File: src/rtl/uart_apb_pkg.sv
// Shared definitions for the CoreUARTapb APB master: register map, status bits
// and the master FSM state encoding.
package uart_apb_pkg;

    localparam logic [4:0] REG_TXDATA = 5'h00;
    localparam logic [4:0] REG_RXDATA = 5'h04;
    localparam logic [4:0] REG_CTRL1  = 5'h08;
    localparam logic [4:0] REG_CTRL2  = 5'h0C;
    localparam logic [4:0] REG_STATUS = 5'h10;
    localparam logic [4:0] REG_CTRL3  = 5'h14;

    localparam int BIT_TXRDY       = 0;
    localparam int BIT_RXRDY       = 1;
    localparam int BIT_PARITY_ERR  = 2;
    localparam int BIT_OVERFLOW    = 3;
    localparam int BIT_FRAMING_ERR = 4;

    // Poll phase (S_P_*) and main phase (S_SETUP/S_ACCESS) each form one APB transfer.
    typedef enum logic [2:0] {
        S_IDLE,
        S_P_SETUP,
        S_P_ACCESS,
        S_SETUP,
        S_ACCESS,
        S_RESP
    } state_e;

endpackage

File: src/rtl/uart_apb_master.sv
// APB3 initiator for the CoreUARTapb register file: one command at a time, with
// optional STATUS polling before the main access.
module uart_apb_master
    import uart_apb_pkg::*;
#(
    parameter logic [4:0]  STATUS_ADDR  = REG_STATUS,
    parameter int unsigned POLL_TIMEOUT = 1024
) (
    input  logic       PCLK,
    input  logic       PRESET,
    input  logic       CMD_VALID,
    output logic       CMD_READY,
    input  logic       CMD_WRITE,
    input  logic [4:0] CMD_ADDR,
    input  logic [7:0] CMD_WDATA,
    input  logic       CMD_POLL,
    input  logic [7:0] CMD_MASK,
    output logic       RSP_VALID,
    output logic [7:0] RSP_RDATA,
    output logic       RSP_ERR,
    output logic       RSP_TIMEOUT,
    output logic [4:0] PADDR,
    output logic       PSEL,
    output logic       PENABLE,
    output logic       PWRITE,
    output logic [7:0] PWDATA,
    input  logic [7:0] PRDATA,
    input  logic       PREADY,
    input  logic       PSLVERR
);

    localparam int             CNT_W        = (POLL_TIMEOUT == 0) ? 1 : $clog2(POLL_TIMEOUT + 1);
    localparam bit             POLL_LIMITED = (POLL_TIMEOUT != 0);
    localparam logic [CNT_W-1:0] CNT_LAST   = CNT_W'(POLL_TIMEOUT - 1);

    state_e           state_q,   state_d;
    logic             write_q,   write_d;
    logic [4:0]       addr_q,    addr_d;
    logic [7:0]       wdata_q,   wdata_d;
    logic [7:0]       mask_q,    mask_d;
    logic [CNT_W-1:0] cnt_q,     cnt_d;
    logic [7:0]       rdata_q,   rdata_d;
    logic             err_q,     err_d;
    logic             timeout_q, timeout_d;

    logic cmd_accept;
    logic poll_phase;
    logic main_phase;

    // NOTE: non-blocking assignments so every flop samples the pre-edge value of the others.
    always_ff @(posedge PCLK) begin
        if (PRESET) begin
            state_q   <= S_IDLE;
            write_q   <= 1'b0;
            addr_q    <= '0;
            wdata_q   <= '0;
            mask_q    <= '0;
            cnt_q     <= '0;
            rdata_q   <= '0;
            err_q     <= 1'b0;
            timeout_q <= 1'b0;
        end else begin
            state_q   <= state_d;
            write_q   <= write_d;
            addr_q    <= addr_d;
            wdata_q   <= wdata_d;
            mask_q    <= mask_d;
            cnt_q     <= cnt_d;
            rdata_q   <= rdata_d;
            err_q     <= err_d;
            timeout_q <= timeout_d;
        end
    end

    assign cmd_accept = CMD_VALID && CMD_READY;

    always_comb begin
        // NOTE: every signal gets its hold value first, so no branch can infer a latch.
        state_d   = state_q;
        write_d   = write_q;
        addr_d    = addr_q;
        wdata_d   = wdata_q;
        mask_d    = mask_q;
        cnt_d     = cnt_q;
        rdata_d   = rdata_q;
        err_d     = err_q;
        timeout_d = timeout_q;

        unique case (state_q)
            S_IDLE: begin
                if (cmd_accept) begin
                    write_d = CMD_WRITE;
                    addr_d  = CMD_ADDR;
                    wdata_d = CMD_WDATA;
                    mask_d  = CMD_MASK;
                    cnt_d   = '0;
                    state_d = (CMD_POLL && (CMD_MASK != '0)) ? S_P_SETUP : S_SETUP;
                end
            end
            S_P_SETUP: state_d = S_P_ACCESS;
            S_P_ACCESS: begin
                if (PREADY) begin
                    if (PSLVERR) begin
                        rdata_d   = '0;
                        err_d     = 1'b1;
                        timeout_d = 1'b0;
                        state_d   = S_RESP;
                    end else if ((PRDATA & mask_q) != '0) begin
                        state_d = S_SETUP;
                    end else if (POLL_LIMITED && (cnt_q == CNT_LAST)) begin
                        rdata_d   = '0;
                        err_d     = 1'b0;
                        timeout_d = 1'b1;
                        state_d   = S_RESP;
                    end else begin
                        cnt_d   = cnt_q + 1'b1;
                        state_d = S_P_SETUP;
                    end
                end
            end
            S_SETUP: state_d = S_ACCESS;
            S_ACCESS: begin
                if (PREADY) begin
                    rdata_d   = write_q ? '0 : PRDATA;
                    err_d     = PSLVERR;
                    timeout_d = 1'b0;
                    state_d   = S_RESP;
                end
            end
            S_RESP:  state_d = S_IDLE;
            default: state_d = S_IDLE;
        endcase
    end

    // APB and response outputs decode flops only; PRDATA/PREADY never reach them combinationally.
    assign poll_phase = (state_q == S_P_SETUP) || (state_q == S_P_ACCESS);
    assign main_phase = (state_q == S_SETUP) || (state_q == S_ACCESS);

    assign CMD_READY   = (state_q == S_IDLE) && !PRESET;
    assign PSEL        = poll_phase || main_phase;
    assign PENABLE     = (state_q == S_P_ACCESS) || (state_q == S_ACCESS);
    assign PADDR       = poll_phase ? STATUS_ADDR : (main_phase ? addr_q : '0);
    assign PWRITE      = main_phase && write_q;
    assign PWDATA      = (main_phase && write_q) ? wdata_q : '0;
    assign RSP_VALID   = (state_q == S_RESP);
    assign RSP_RDATA   = rdata_q;
    assign RSP_ERR     = err_q;
    assign RSP_TIMEOUT = timeout_q;

endmodule
File: config.mk
export PLATFORM = asap7
export DESIGN_NAME = uart_apb_master
export DESIGN_NICKNAME = d
export VERILOG_FILES = /design/src/rtl/uart_apb_pkg.sv /design/src/rtl/uart_apb_master.sv
export SDC_FILE = /design/constraint.sdc
export NUM_CORES = 1
export LEC_CHECK = 0
export ABC_AREA = 1
export BUFFER_PORTS_ARGS = -buffer_cell BUFx2_ASAP7_75t_R
export CORE_ASPECT_RATIO = 0.8
export CORE_MARGIN = 1
export CORE_UTILIZATION = 35
export CORNER = BC
export DETAILED_ROUTE_END_ITERATION = 7
export HOLD_SLACK_MARGIN = 12.0
export PLACE_DENSITY = 0.66
export SLEW_MARGIN = 20
export SYNTH_ARGS = -nofsm -noshare
export SYNTH_HDL_FRONTEND = slang
export SYNTH_SLANG_ARGS = --single-unit
File: constraint.sdc
# times in ps, capacitances in fF
create_clock -name PCLK -period 250 [get_ports PCLK]
set_input_delay 50 -clock PCLK [delete_from_list [all_inputs] [get_ports PCLK]]
set_output_delay 50 -clock PCLK [all_outputs]
set_load 2 [all_outputs]
==> impl_metrics.ini, run 1 <==
[worst_setup_path]
worst_r2r_path_depth = 7
critical_path_fanout_max = 8
rr_endpoint = cnt_q[1]
timing.setup.critical_path_class = flop to output pin
critical_path_sink_type = output pin
worstSetupStartpointType = flop
worst_ep_arrival_time_ps = 199
crit-reg2reg-launch = state_q[0]
worst-endpoint-required_ps = 200
timing.reg2reg.setup_slack_ps = 34

[synthesis]
synth_seq_area_share_pct = 31.2
ys_warn_count = 1
netlist_area_um2 = 43.1
postSynthRegisterBits = 46
netlist_top_cells_count = INVx1, DFFHQNx1, AND3x1
synth.top_cells.by_area = DFFHQNx1, AND3x1, NAND3x1
synth_fa_ha_area_share_pct = 0
synthXorXnorAreaFrac_pct = 1.49
netlist.area_leader.share_pct = 31.2
ys_dominant_reg_cell = DFFHQNx1
syn_area_per_cell_um2 = 0.121
postSynthCellCount = 357
yosys.cell_count.top_type = INVx1
largest_family_of_logic_cells_by_synthesized_area = simple AND/OR/NAND/NOR gates
yosysTopAreaCell = DFFHQNx1
synth_simple_gate_area_share_pct = 30.2
count_of_cell_types_in_the_netlist = 30
synth-async-reset-ratio_pct = 0
synth_compound_area_share_pct = 25.9
syn_nets = 393

[routing]
post_detailed_route_drc_marker_count = 0
num_vias = 3169
drt-total-wl_um = 856
drt-pass1-iter-count = 3
ant_nets = 0
avgViaCountPerCell = 6.36
detail_route.iter0.violations = 80
wirelength_per_cell_um = 1.72

[grt]
grt-busiest-layer = M2
grtUsagem4_pct = 3.76
global_route.usage.total_pct = 6.31
number_of_global_route_vias_before_repair = 3045
globalRouteOverflowTotal = 0
grt_first_pass_wirelength_um = 1400
grtUsagem3_pct = 10.6
globalRoutem2Util_pct = 15.2
pin_count_of_the_biggest_net_entering_global_routing = 24

[status]
outcome = complete, no violations

[timing]
hold_violations = 0
timing.final.crit_period_ps = 249
max_clock_freq_mhz = 4020
period_share_pct = 99.6
worst_clk_skew_ps = 2.74
tightestPinTransition_ps = 112
worst_relative_slew_slack_pct = 65.0
layout_setup_ws_ps = 0.987
setup-violations-final = 0
grt_setup_unrepaired = yes
slew_viol_final = 0

[clock_tree]
cts_max_path_buffers = 2
cts.sinks = 46
clk_transition_reported_paths_ps = 22
cts_made_buffers = 5
h_tree_depth = 2
clk_latency_ps = 45
clockRootBuffer = BUFx4
cts_tree = done
cts-hold-fix-buffers = 0

[die]
chipWidth_um = 14.4
floorplan.io_pins = 64
fp-row-count = 36
start_util_pct = 35.8
design.die.area_um2 = 172
core-area_um2 = 120
die_y_um = 11.9

[final_layout]
area.sequential_um2 = 13.4
area_delta_synth_final_pct = 17.8
finish.net_count = 461
area_occupied_by_multi_input_gates_um2 = 24.9
finish.instance_area_um2 = 50.7
antenna-diode-count = 0
n_fill_cell = 602
drive_gt1_share_pct = 28.2

[place]
buffer_ports.inserted = 63
place_congestion = 0.552
placement.cell_area_um2 = 49.1
dp_hpwl_um = 656
dp_worst_setup_slack_ps = 7.21

[worst_hold_path]
hp-class = input pin to flop
launch_point_of_the_worst_hold_path = CMD_ADDR[3]
worst_hold_path.num_cells = 2
min_to = addr_q[3]

[power_and_ir_drop]
power.density_nw_per_um2 = 21500
vdd_ir_drop_max_uv = 4180
leakage_nw = 31.5

[run]
cap_viol_max_count = 0
final cells by class:
type,count,area share [%]
Inverter,71,6.56
Sequential cell,46,26.5
Timing Repair Buffer,77,11.8
Clock buffer,6,1.47
Multi-Input combinational cell,224,49.2
Tap cell,72,4.14
Clock inverter,2,0.374
cell usage in the layout (no fill, tap or decap), types with 2 or more instances in the layout:
cell type and n:
BUFx4 5, AOI21x1 30, INVx1 65, INVx2 4, OR4x1 3, BUFx3 21
OA21x2 2, NOR2x1 15, AND3x1 45, NAND2x2 5, NAND2x1 11, BUFx2 55
AND2x2 8, NOR2x2 4, XOR2x2 4, OAI21x1 31, DFFHQNx1 45, OAI22x1 4
NAND3x1 23, AO21x2 2, AO21x1 26, AOI22x1 4
power breakdown:
| part | internal, mW | switching [mW] |
|---|---|---|
| clock network | 0.0813 | 0.102 |
| registers | 0.352 | 0.0269 |
| logic | 0.187 | 0.339 |
| total | 0.621 | 0.469 |
critical path, stage by stage, from the launching register on:
cell and delay (ps):
DFFHQNx2 55, OR3x2 30, INVx2 9, AO21x2 21, AND3x1 21, BUFx3 15
timing repair:
item | CTS | global route
gates cloned | 1 | 0
pin swaps | 1 | 9
gates resized for setup | 4 | 8
setup buffers | 4 | 1
setup endpoints to repair | 14 | 8
how the worst max path moves through the flow:
stage,startpoint,to,slack (ps),cells past startpoint
final,state_q[2],PWDATA[0],1,5
after global routing,state_q[2],PWDATA[0],-3,5
after CTS,state_q[2],PWDATA[0],0.6,5
after detailed placement,state_q[2],PWDATA[0],7,5
after global placement,state_q[2],PWDATA[7],12,5
after floorplan,state_q[1],PWDATA[2],17,6
per-layer routing:
| layer | routed length, um | share of wire (%) |
|---|---|---|
| M2 | 375 | 44 |
| M3 | 345 | 40 |
| M4 | 106 | 12 |
| M5 | 28 | 3.3 |
| M6 | 0 | 0 |
| M7 | 0 | 0 |
cell families (layout without fill, tap and decap cells):
kind of cell,Yosys count,in the layout
and+or+nand+nor,119,119
buffers and inverters,88,156
xor gates and xnor gates,4,4
AOI/OAI and AO/OA,100,101
DFF,46,46
through the flow:
step	power (mW)	hold WS (ps)	TNS, ps	utilization [%]	std cells
global placement	0.891	43.5	0	40.8	484
CTS	1.09	15.8	0	42.0	497
detailed placement	0.894	43.7	0	40.8	484
global route	1.13	14.9	-12.8	42.2	498
finish	1.09	16.8	0	42.2	498
floorplan	0.819	47.8	0	-	357
registers in the layout, summed over array words and instances (netlist names):
name,cells
addr_q,5
cnt_q,11
write_q,1
RSP_ERR,1
RSP_RDATA,8
mask_q,8
RSP_TIMEOUT,1
state_q,3
wdata_q,8
Note: power is estimated with default switching activity, not from simulation.
==> run 2: changes to the inputs <==
Settings changed: CORE_ASPECT_RATIO 0.8 to not set.
==> impl_metrics.ini, run 2 (same netlist as run 1, synthesis figures left out) <==
[final_layout]
finish.net_count = 463
largest-register = cnt_q
mostFrequentLayoutCell = INVx1
area_delta_synth_final_pct = 17.8
finish.instance_area_um2 = 50.7
largest_reg_flops = 11
mostFrequentLayoutCells = INVx1, BUFx2, DFFHQNx1, AND3x1, OAI21x1
antenna-diode-count = 0
drive_gt1_share_pct = 28.6

[timing]
setup-violations-final = 0
hold_violations = 0
tightestPinTransition_ps = 109
period_share_pct = 97.7
slew_viol_final = 0
setup-tns-final_ps = 0
grt_setup_unrepaired = no
timing.final.crit_period_ps = 244
worst_relative_slew_slack_pct = 65.9
worst_clk_skew_ps = 2.92
max_clock_freq_mhz = 4100
final.hold.worst_slack_ps = 17.3

[routing]
detail_route.iter0.violations = 27
post_detailed_route_drc_marker_count = 0
drt-pass1-iter-count = 2
avgViaCountPerCell = 6.25
ant_nets = 0
drt-total-wl_um = 822
wirelength_per_cell_um = 1.62
num_vias = 3171

[power_and_ir_drop]
power.internal_uw = 603
clock_power_share_pct = 14.2
p_comb_share_pct = 50.0
power.share.switching_pct = 43.1
power.density_nw_per_um2 = 20900
sequential_cell_fraction_of_total_power_pct = 35.8
leakage_nw = 31.2
p_switching_uw = 457
vdd_ir_drop_max_uv = 7000

[die]
die_y_um = 13.1
floorplan.io_pins = 64
core-area_um2 = 119
chipWidth_um = 13.1
fp-row-count = 40
design.die.area_um2 = 171
start_util_pct = 36.2

[worst_setup_path]
timing.setup.critical_path_class = flop to output pin
worst_ep_arrival_time_ps = 194
worst-endpoint-required_ps = 200
worstSetupStartpointType = flop
critical_path_sink_type = output pin
critical_path_fanout_max = 8

[clock_tree]
clk_transition_reported_paths_ps = 20
cts_made_buffers = 5
h_tree_depth = 2
cts.sinks = 46
clk_latency_ps = 43
cts_max_path_buffers = 2
cts_tree = done
clockRootBuffer = BUFx4

[place]
buffer_ports.inserted = 63
dp_hpwl_um = 639
placement.cell_area_um2 = 49.1
place_congestion = 0.576

[grt]
pin_count_of_the_biggest_net_entering_global_routing = 24
grt_first_pass_wirelength_um = 1340
global_route.usage.total_pct = 5.95
number_of_global_route_vias_before_repair = 3000
globalRouteOverflowTotal = 0

[run]
cap_viol_max_count = 0

[worst_hold_path]
hp-class = input pin to flop

[status]
outcome = complete, no violations
## run 2: cell types whose count changed in the layout (fill, tap and decap cells not counted), sizes merged
cell	change
BUF	+2
INV	-1
## run 2: per-layer routing
| layer | track usage [%] | vias up | wire, um |
|---|---|---|---|
| M1 | - | 1311 | - |
| M2 | 13.9 | 1668 | 332 |
| M3 | 11.1 | 157 | 370 |
| M4 | 3.01 | 35 | 89 |
| M5 | 1.20 | 0 | 29 |
| M6 | 0 | 0 | 0 |
| M7 | 0 | - | 0 |
## run 2: timing repair
item,4_1_cts,5_1_grt
setup buffers,3,6
endpoints found under the setup margin,14,10
pin swaps,1,2
gates cloned,1,0
gates resized for setup,4,1
hold buffers,0,0
## run 2: worst paths after layout
check	depth (start not counted)	slack, ps	startpoint	to
setup / recovery	6	6	state_q[1]	PADDR[4]
hold / removal	2	17	CMD_ADDR[4]	addr_q[4]
hold reg to reg	3	43	RSP_RDATA[5]	RSP_RDATA[5]
setup reg to reg	8	34	state_q[0]	RSP_RDATA[4]
## run 2: worst max-delay path, cell delays in order, from the launching register on
cell      delay [ps]
DFFHQNx1          44
INVx2             10
OR3x2             27
INVx2              9
AO21x2            20
AO221x1           21
BUFx2             16
## run 2: power by group through the flow
| stage | Combinational (mW) | Sequential (mW) | Clock [mW] |
|---|---|---|---|
| CTS | 0.512 | 0.380 | 0.153 |
| floorplan | 0.428 | 0.391 | 0 |
| finish | 0.530 | 0.379 | 0.150 |
| global placement | 0.492 | 0.390 | 0 |
| detailed placement | 0.495 | 0.391 | 0 |
| global route | 0.555 | 0.381 | 0.159 |
## run 2: metrics by stage
stage          instances  util [%]  power, mW  setup slack [ps]
2_1_floorplan        357         -      0.819              17.3
3_3_place_gp         490      41.3      0.882              10.8
3_5_place_dp         490      41.3      0.886              5.79
4_1_cts              501      42.2       1.04              2.00
5_1_grt              507      42.6       1.10             0.472
6_report             507      42.6       1.06              5.85
## run 2: final cells by class
cell class,instances,area [um2]
clock buffers,6,0.627
multi-input cells,224,24.9
fillers,618,68.2
flip-flops and latches,46,13.4
inverters,71,3.34
well taps,80,2.33
repair buffers,79,5.99
clock inverters,1,0.0729
==> run 3: changes to the inputs <==
Settings changed: PLACE_DENSITY 0.66 to 0.68.
Clock period 250 ps to 217 ps, I/O delays scaled along.
==> impl_metrics.ini, run 3 (same netlist as run 1, synthesis figures left out) <==
[status]
outcome = complete, but fails checks
violated_checks = setup timing

[place]
dp_hpwl_um = 645
place_congestion = 0.557
placement.cell_area_um2 = 49.9
buffer_ports.inserted = 63

[worst_setup_path]
timing.setup.critical_path_class = flop to output pin
critical_path.top_delay_family = flip-flops
worst_ep_arrival_time_ps = 190
timing.critical_path.buf_inv = 3
worstSetupStartpointType = flop
crit-reg2reg-launch = state_q[0]
critical_path_fanout_max = 8
crit_end = PWDATA[4]
worst-endpoint-required_ps = 174
worstPathCellList = INVx3 -> OR3x2 -> INVx2 -> AO21x2 -> AND3x1 -> BUFx3
critical_path_depth = 6
rr_endpoint = RSP_RDATA[1]
critical_path_sink_type = output pin
timing.critical_path.slowest_cell_delay_ps = 47
startpoint = state_q[1]
timing.critical_path.slowest_stage_cell = DFFHQNx2
worst_r2r_path_depth = 12
timing.reg2reg.setup_slack_ps = 8

[timing]
timing.final.crit_period_ps = 233
slew_viol_final = 0
setup-violations-final = 16
hold_violations = 0
period_share_pct = 107
worst_relative_slew_slack_pct = 76.8
tightestPinTransition_ps = 74.2
layout_setup_ws_ps = -16.1
grt_setup_unrepaired = yes
max_clock_freq_mhz = 4290
worst_clk_skew_ps = 2.84

[power_and_ir_drop]
tot_pwr_mw = 1.39
vdd_ir_drop_max_uv = 7860
leakage_nw = 35.9
power.density_nw_per_um2 = 25100

[routing]
ant_nets = 0
avgViaCountPerCell = 6.11
drt-pass1-iter-count = 3
detail_route.iter0.violations = 61
drt-total-wl_um = 884
wirelength_per_cell_um = 1.61
post_detailed_route_drc_marker_count = 0
num_vias = 3355

[die]
chipWidth_um = 13.1
core-area_um2 = 119
fp-row-count = 40
design.die.area_um2 = 171
floorplan.io_pins = 64
start_util_pct = 36.2
die_y_um = 13.1

[clock_tree]
clockRootBuffer = BUFx4
cts_tree = done
cts_max_path_buffers = 2
h_tree_depth = 2
clk_latency_ps = 44
clk_transition_reported_paths_ps = 22
cts_made_buffers = 5
cts.sinks = 46

[final_layout]
mostFrequentLayoutCells = BUFx2, INVx1, DFFHQNx1, AND3x1, BUFx3
area_delta_synth_final_pct = 28.3
antenna-diode-count = 0
finish.instance_area_um2 = 55.2
largest-register = cnt_q
mostFrequentLayoutCell = BUFx2
finish.net_count = 504
largest_reg_flops = 11
drive_gt1_share_pct = 35.6

[grt]
pin_count_of_the_biggest_net_entering_global_routing = 24
number_of_global_route_vias_before_repair = 3280
global_route.usage.total_pct = 6.32
globalRouteOverflowTotal = 0
grt_first_pass_wirelength_um = 1430

[run]
cap_viol_max_count = 0

[worst_hold_path]
hp-class = input pin to flop
==> run 3: worst min-delay path: stages <==
cell and delay (ps):
BUFx2 10, BUFx2 12, AO21x1 14
==> run 3: worst min-delay path by stage <==
stage                            start      endpoint  slack [ps]  cells past startpoint
after CTS                  CMD_MASK[4]     mask_q[4]          12                      2
after global placement    RSP_RDATA[3]  RSP_RDATA[3]          44                      3
after floorplan            CMD_ADDR[0]     addr_q[0]          47                      1
after detailed placement       RSP_ERR       RSP_ERR          43                      3
after global routing      CMD_WDATA[6]    wdata_q[6]          21                      3
final                     CMD_WDATA[6]    wdata_q[6]          22                      3
==> run 3: per-layer routing <==
| layer | up-vias | wire, um | part of all wire [%] | GRT usage (%) |
|---|---|---|---|---|
| M1 | 1395 | - | - | - |
| M2 | 1788 | 346 | 39 | 13.9 |
| M7 | - | 0 | 0 | 0 |
| M6 | 0 | 0 | 0 | 0 |
| M3 | 144 | 413 | 47 | 12.2 |
| M4 | 28 | 95 | 11 | 3.53 |
| M5 | 0 | 28 | 3.2 | 1.32 |
==> run 3: repair_timing <==
action                                  CTS  global route
pin swaps                                15             8
endpoints found under the setup margin   15            34
cloned                                    1             1
hold endpoints to repair                 19             3
hold buffers                             19             3
setup buffers                            11             8
resized for setup                        22            11
==> run 3: final cells by class <==
cell class,count,area (um2)
sequential,46,13.4
inverter,71,3.35
clock buffer,6,0.744
multi-input combinational,225,25.3
tap,80,2.33
timing repair buffer,119,9.93
clock inverter,2,0.190
fill,577,63.7
==> run 3: metrics by stage <==
stage / TNS (ps) / setup slack (ps) / utilization, % / hold WS (ps) / std cells
floorplan: 0 / 2.85 / - / 47.0 / 357
global placement: 0 / 14.8 / 41.9 / 43.5 / 498
detailed placement: 0 / 11.7 / 41.9 / 43.4 / 498
CTS: -183 / -15.1 / 45.1 / 12.1 / 537
global route: -290 / -22.0 / 46.4 / 20.6 / 549
finish: -199 / -16.1 / 46.4 / 22.2 / 549
==> run 3: report_power, final <==
part	internal [mW]	switching [mW]	total (mW)
clock	0.0937	0.117	0.211
sequential	0.407	0.0260	0.433
combinational	0.314	0.428	0.742
total	0.814	0.571	1.39
